File: src/rtl/risc16b_io.sv
// risc16b_io: memory-mapped I/O block (LED register, 32-bit cycle counter, UART transmitter).
// The UART FIFO and TX state machine are built only when RISC16B_IO_UART_EN is defined.
module risc16b_io #(
    parameter int unsigned CLKS_PER_BIT = 434,
    parameter int unsigned FIFO_DEPTH   = 4
) (
    input  logic        clk,
    input  logic        rst,
    input  logic [15:0] d_addr,
    input  logic        d_oe,
    input  logic [15:0] d_dout,
    input  logic [1:0]  d_we,
    output logic        io_sel,
    output logic [15:0] io_din,
    output logic [15:0] led,
    output logic        uart_tx
);
    localparam int unsigned IDX_W = 7;
    localparam logic [IDX_W-1:0] IDX_LED    = IDX_W'(0);
    localparam logic [IDX_W-1:0] IDX_CNT_LO = IDX_W'(1);
    localparam logic [IDX_W-1:0] IDX_CNT_HI = IDX_W'(2);
    localparam logic [IDX_W-1:0] IDX_UART   = IDX_W'(3);

    logic [IDX_W-1:0] idx;
    logic [31:0]      cnt;
    logic [15:0]      cnt_shadow;
    logic [15:0]      uart_status;
    logic             addr_lsb_unused;

    assign io_sel          = (d_addr[15:8] == 8'h7f);
    assign idx             = d_addr[7:1];
    assign addr_lsb_unused = d_addr[0];

    // LED register: d_we[0] owns the high byte, d_we[1] the low byte
    always_ff @(posedge clk or posedge rst) begin
        if (rst) begin
            led <= '0;
        end else if (io_sel && (idx == IDX_LED)) begin
            if (d_we[0]) led[15:8] <= d_dout[15:8];
            if (d_we[1]) led[7:0]  <= d_dout[7:0];
        end
    end

    // Free-running cycle counter; a CNT_LO write clears it ahead of the increment
    always_ff @(posedge clk or posedge rst) begin
        if (rst) begin
            cnt <= '0;
        end else if (io_sel && (idx == IDX_CNT_LO) && (d_we != 2'b00)) begin
            cnt <= '0;
        end else begin
            cnt <= cnt + 32'd1;
        end
    end

    // Reading the low half snapshots the high half so a 32-bit read is coherent
    always_ff @(posedge clk or posedge rst) begin
        if (rst) begin
            cnt_shadow <= '0;
        end else if (io_sel && d_oe && (idx == IDX_CNT_LO)) begin
            cnt_shadow <= cnt[31:16];
        end
    end

    always_comb begin
        io_din = '0;
        if (io_sel && d_oe) begin
            case (idx)
                IDX_LED:    io_din = led;
                IDX_CNT_LO: io_din = cnt[15:0];
                IDX_CNT_HI: io_din = cnt_shadow;
                IDX_UART:   io_din = uart_status;
                default:    io_din = '0;
            endcase
        end
    end

`ifdef RISC16B_IO_UART_EN
    localparam int unsigned PTR_W  = $clog2(FIFO_DEPTH);
    localparam int unsigned CNT_W  = PTR_W + 1;
    localparam int unsigned BAUD_W = 16;
    localparam logic [BAUD_W-1:0] BAUD_LAST = BAUD_W'(CLKS_PER_BIT - 1);

    typedef enum logic [1:0] {
        ST_IDLE,
        ST_START,
        ST_DATA,
        ST_STOP
    } tx_state_t;

    logic [7:0]        fifo_mem [FIFO_DEPTH];
    logic [PTR_W-1:0]  wr_ptr;
    logic [PTR_W-1:0]  rd_ptr;
    logic [CNT_W-1:0]  fifo_cnt;
    logic              fifo_empty;
    logic              fifo_full;
    logic              fifo_push;
    logic              fifo_wr;
    logic              fifo_pop;
    logic              baud_done;
    tx_state_t         state;
    tx_state_t         state_nxt;
    logic [BAUD_W-1:0] baud_cnt;
    logic [BAUD_W-1:0] baud_nxt;
    logic [2:0]        bit_idx;
    logic [2:0]        bit_nxt;
    logic [7:0]        tx_byte;
    logic              tx_nxt;

    assign fifo_push   = io_sel && (idx == IDX_UART) && d_we[1];
    assign fifo_empty  = (fifo_cnt == '0);
    assign fifo_full   = (fifo_cnt == CNT_W'(FIFO_DEPTH));
    // A full FIFO still accepts a push when the head is leaving on the same edge
    assign fifo_wr     = fifo_push && (!fifo_full || fifo_pop);
    assign baud_done   = (baud_cnt == BAUD_LAST);
    assign uart_status = {14'b0, fifo_full, (!fifo_empty || (state != ST_IDLE))};

    always_ff @(posedge clk or posedge rst) begin
        if (rst) begin
            wr_ptr   <= '0;
            rd_ptr   <= '0;
            fifo_cnt <= '0;
        end else begin
            if (fifo_wr)  wr_ptr <= wr_ptr + PTR_W'(1);
            if (fifo_pop) rd_ptr <= rd_ptr + PTR_W'(1);
            if (fifo_wr && !fifo_pop)      fifo_cnt <= fifo_cnt + CNT_W'(1);
            else if (!fifo_wr && fifo_pop) fifo_cnt <= fifo_cnt - CNT_W'(1);
        end
    end

    always_ff @(posedge clk) begin
        if (fifo_wr) fifo_mem[wr_ptr] <= d_dout[7:0];
    end

    always_ff @(posedge clk or posedge rst) begin
        if (rst) begin
            state    <= ST_IDLE;
            baud_cnt <= '0;
            bit_idx  <= '0;
            tx_byte  <= '0;
            uart_tx  <= 1'b1;
        end else begin
            state    <= state_nxt;
            baud_cnt <= baud_nxt;
            bit_idx  <= bit_nxt;
            uart_tx  <= tx_nxt;
            if (fifo_pop) tx_byte <= fifo_mem[rd_ptr];
        end
    end

    // Next-state logic; uart_tx is registered from the level of the state being entered
    always_comb begin
        state_nxt = state;
        baud_nxt  = baud_cnt;
        bit_nxt   = bit_idx;
        fifo_pop  = 1'b0;
        tx_nxt    = 1'b1;
        case (state)
            ST_IDLE: begin
                if (!fifo_empty) begin
                    fifo_pop  = 1'b1;
                    state_nxt = ST_START;
                    baud_nxt  = '0;
                end
            end
            ST_START: begin
                baud_nxt = baud_cnt + BAUD_W'(1);
                if (baud_done) begin
                    state_nxt = ST_DATA;
                    baud_nxt  = '0;
                    bit_nxt   = '0;
                end
            end
            ST_DATA: begin
                baud_nxt = baud_cnt + BAUD_W'(1);
                if (baud_done) begin
                    baud_nxt = '0;
                    if (bit_idx == 3'd7) state_nxt = ST_STOP;
                    else                 bit_nxt   = bit_idx + 3'd1;
                end
            end
            ST_STOP: begin
                baud_nxt = baud_cnt + BAUD_W'(1);
                if (baud_done) begin
                    baud_nxt = '0;
                    if (!fifo_empty) begin
                        fifo_pop  = 1'b1;
                        state_nxt = ST_START;
                    end else begin
                        state_nxt = ST_IDLE;
                    end
                end
            end
            default: state_nxt = ST_IDLE;
        endcase
        case (state_nxt)
            ST_START: tx_nxt = 1'b0;
            ST_DATA:  tx_nxt = tx_byte[bit_nxt];
            default:  tx_nxt = 1'b1;
        endcase
    end
`else
    logic [31:0] cfg_unused;

    assign cfg_unused  = 32'(CLKS_PER_BIT) ^ 32'(FIFO_DEPTH);
    assign uart_status = '0;
    assign uart_tx     = 1'b1;
`endif

endmodule

File: config.mk
export PLATFORM = ihp-sg13g2
export DESIGN_NAME = risc16b_io
export DESIGN_NICKNAME = d
export VERILOG_FILES = /design/src/rtl/risc16b_io.sv
export SDC_FILE = /design/constraint.sdc
export NUM_CORES = 1
export LEC_CHECK = 0
export BUFFER_PORTS_ARGS = -buffer_cell sg13g2_buf_2
export CORE_ASPECT_RATIO = 2
export CORE_MARGIN = 20
export CORE_UTILIZATION = 50
export DETAILED_ROUTE_END_ITERATION = 8
export PLACE_DENSITY = 0.75
export SYNTH_ARGS = -nofsm -noshare
export SYNTH_HDL_FRONTEND = slang
export SYNTH_SLANG_ARGS = --single-unit
export TNS_END_PERCENT = 1
File: constraint.sdc
create_clock -name clk -period 2.17 [get_ports clk]
set_input_delay 0.434 -clock clk [delete_from_list [all_inputs] [get_ports clk]]
set_output_delay 0.434 -clock clk [all_outputs]
set_load 0.005 [all_outputs]
==> flow_summary.json <==
{
  "p_total_mw": 3.29,
  "post-route-drc-count": 0,
  "crit_start": "d_addr[11]",
  "postSynthNetCount": 332,
  "via_per_inst": 6.39,
  "slew_violations": 0,
  "startpoint_type": "primary input",
  "postSynthCellCount": 295,
  "buffer_ports.inserted": 68,
  "hold_path.class": "register to register",
  "total_negative_setup_slack_ps": 0,
  "worst_setup_path_endpoint": "io_din[14]",
  "holdBufCountCts": 0,
  "timing.reg2reg.setup_slack_ps": 700,
  "initial_core_util": 0.523,
  "ys.warnings.count": 1,
  "detailed_place_hpwl_mm": 9.40,
  "max_freq_mhz": 534,
  "finalNetCount": 441,
  "ff2ff_path_depth": 5,
  "clock_period_minus_final_worst_setup_slack_ps": 1870,
  "route.metal3.wl_mm": 3.82,
  "n_tap_cell": 0,
  "tritoncts": "built",
  "worstSetupEndpointType": "primary output",
  "netlist_area_before_placement_um2": 5850,
  "avgSynthCellArea_um2": 19.8,
  "detailroute.via_count": 2568,
  "detail_route.iter0.violations": 154,
  "clock_pin_slew_worst_setup_and_hold_paths_ps": 30,
  "mostFrequentLayoutCells": "sg13g2_buf_2 (68), sg13g2_dfrbpq_1 (64), sg13g2_nor2_1 (54)",
  "initial_antenna_violation_count": 0,
  "layout.cells.most_common": "sg13g2_buf_2",
  "grt_max_degree": 17,
  "yosysSeqAreaShare": 0.536,
  "rsz0062_at_grt": "no",
  "count_of_clock_tree_sinks": 64,
  "vdd_ir_drop_max_mv": 4.46,
  "highest-signal-layer": "Metal5",
  "die_w_um": 116,
  "power.density_nw_per_um2": 446,
  "launch_point_of_the_worst_reg_to_reg_path": "cnt[0]",
  "die_area_um2": 22500,
  "run_status": "finished, violations left",
  "number_of_global_route_vias_before_repair": 2533,
  "failing_checks": "fanout limit",
  "grt.total_usage": 0.0769,
  "clockRootBuffer": "sg13g2_buf_8",
  "fillerInstances": 516,
  "number_of_distinct_library_cells_after_synthesis": 18,
  "setup-violations-final": 0,
  "leakagePower_nw": 293,
  "io_pins": 71,
  "worstPathArrival_ps": 1440,
  "num_rows": 39,
  "wl_mm": 11.8,
  "grt.overflow.total": 0,
  "cts_post_setup_buffers_inserted": 0,
  "place.gp.congestion": 0.516,
  "tightest_slew_margin_relative_to_the_limit": 0.820,
  "cts_resizes": 0,
  "grt_pass1_wl_mm": 18.0,
  "synth_seq_cells": 64,
  "hold_viol": 0,
  "ant_nets": 0,
  "drv_fanout": 1,
  "r2r_end": "cnt[25]",
  "path_class": "primary input to primary output",
  "worst-path-max-fanout": 8,
  "core_region_area_um2": 11200,
  "average_detailed_routed_wire_length_per_instance_um": 29.2,
  "vert_die_dim_um": 193,
  "routedLengthmetal2_mm": 7.06,
  "clockBufferDepth": 2,
  "finalHoldWorstSlack_ps": 315,
  "clk_latency_ps": 290,
  "worst_pin_slew_ps": 452,
  "cts-buffers-inserted": 17,
  "metal4_length_um": 849,
  "antenna_cells": 0,
  "drive_gt1_frac": 0.226,
  "syn2layout_area_growth_pct": 26.1,
  "firstDrtPassIters": 5,
  "worst_ep_required_time_ps": 1740,
  "fin_worst_skew_ps": 4.84,
  "max_cap_violations": 0,
  "htreeDepth": 4,
  "synth_ff_type": "sg13g2_dfrbpq_1",
  "layout_worst_path_cycle_share": 0.863
}
worst max-delay path, cell delays in order:
cell            delay (ps)
sg13g2_buf_2            50
sg13g2_nand4_1         130
sg13g2_nor4_2          200
sg13g2_nand4_1         200
sg13g2_buf_1           210
sg13g2_nor2_1          110
sg13g2_buf_2           100
cells by family (layout without fill, tap and decap cells):
kind of cell	Yosys count	in the layout	synth area share
mux	48	48	0.149
simple gates	115	115	0.184
buf+inv	20	127	0.0227
compound gates	16	16	0.0297
flops	64	64	0.536
other cells	1	1	0.00124
xor+xnor	31	31	0.0770
flip-flops by register name, summed over array words and instances, names as in the netlist:
name / flops
cnt_shadow: 16
cnt: 32
led: 16
power by group:
group          switching, mW  total [mW]  internal (mW)
Sequential            0.0440        1.69           1.65
Clock                  0.400        1.50           1.10
Combinational         0.0458      0.0919         0.0461
Total                  0.490        3.29           2.80
synthesized netlist by cell type, types with 2 or more instances:
| cell type | n | area share |
|---|---|---|
| sg13g2_xor2_1 | 22 | 0.055 |
| sg13g2_xnor2_1 | 9 | 0.022 |
| sg13g2_dfrbpq_1 | 64 | 0.54 |
| sg13g2_nor2_1 | 54 | 0.067 |
| sg13g2_and3_1 | 3 | 0.0065 |
| sg13g2_and4_1 | 4 | 0.0099 |
| sg13g2_nand4_1 | 18 | 0.034 |
| sg13g2_mux2_1 | 48 | 0.15 |
| sg13g2_and2_1 | 6 | 0.0093 |
| sg13g2_nand3_1 | 13 | 0.020 |
| sg13g2_a22oi_1 | 16 | 0.030 |
| sg13g2_buf_1 | 13 | 0.016 |
| sg13g2_inv_1 | 7 | 0.0065 |
| sg13g2_nor3_1 | 2 | 0.0031 |
| sg13g2_nor4_1 | 2 | 0.0037 |
| sg13g2_nand2_1 | 7 | 0.0087 |
| sg13g2_nor4_2 | 6 | 0.022 |
how the worst min path moves through the flow:
stage                              start  slack [ps]        endpoint  depth (start not counted)
final                      cnt_shadow[4]         310   cnt_shadow[4]                          1
after global routing          d_dout[11]         300         led[11]                          2
after floorplan            cnt_shadow[0]         300   cnt_shadow[0]                          1
after global placement     cnt_shadow[5]         310   cnt_shadow[5]                          1
after detailed placement  cnt_shadow[15]         310  cnt_shadow[15]                          1
after CTS                     d_dout[13]         310         led[13]                          2
area by class of cell:
cell class	count	area, um^2	share of cell area
clock buffers	17	749	0.102
inverters	7	38.1	0.00517
multi-input cells	210	2570	0.349
flip-flops and latches	64	3140	0.425
tie cells	1	7.26	0.000984
repair buffers	103	871	0.118
through the flow:
stage,utilization,cell area (um^2),setup slack (ps),instances
2_1_floorplan,-,5850,407,295
3_3_place_gp,0.593,6620,291,385
3_5_place_dp,0.593,6620,287,385
4_1_cts,0.660,7370,294,402
5_1_grt,0.660,7370,161,402
6_report,0.660,7370,298,402
layer usage:
metal | GRT usage | vias up
Metal5 | 0 | -
Metal4 | 0.00456 | 2
Metal3 | 0.0865 | 112
Metal2 | 0.240 | 1130
Metal1 | - | 1324
Power figures use the tool's default switching activity.
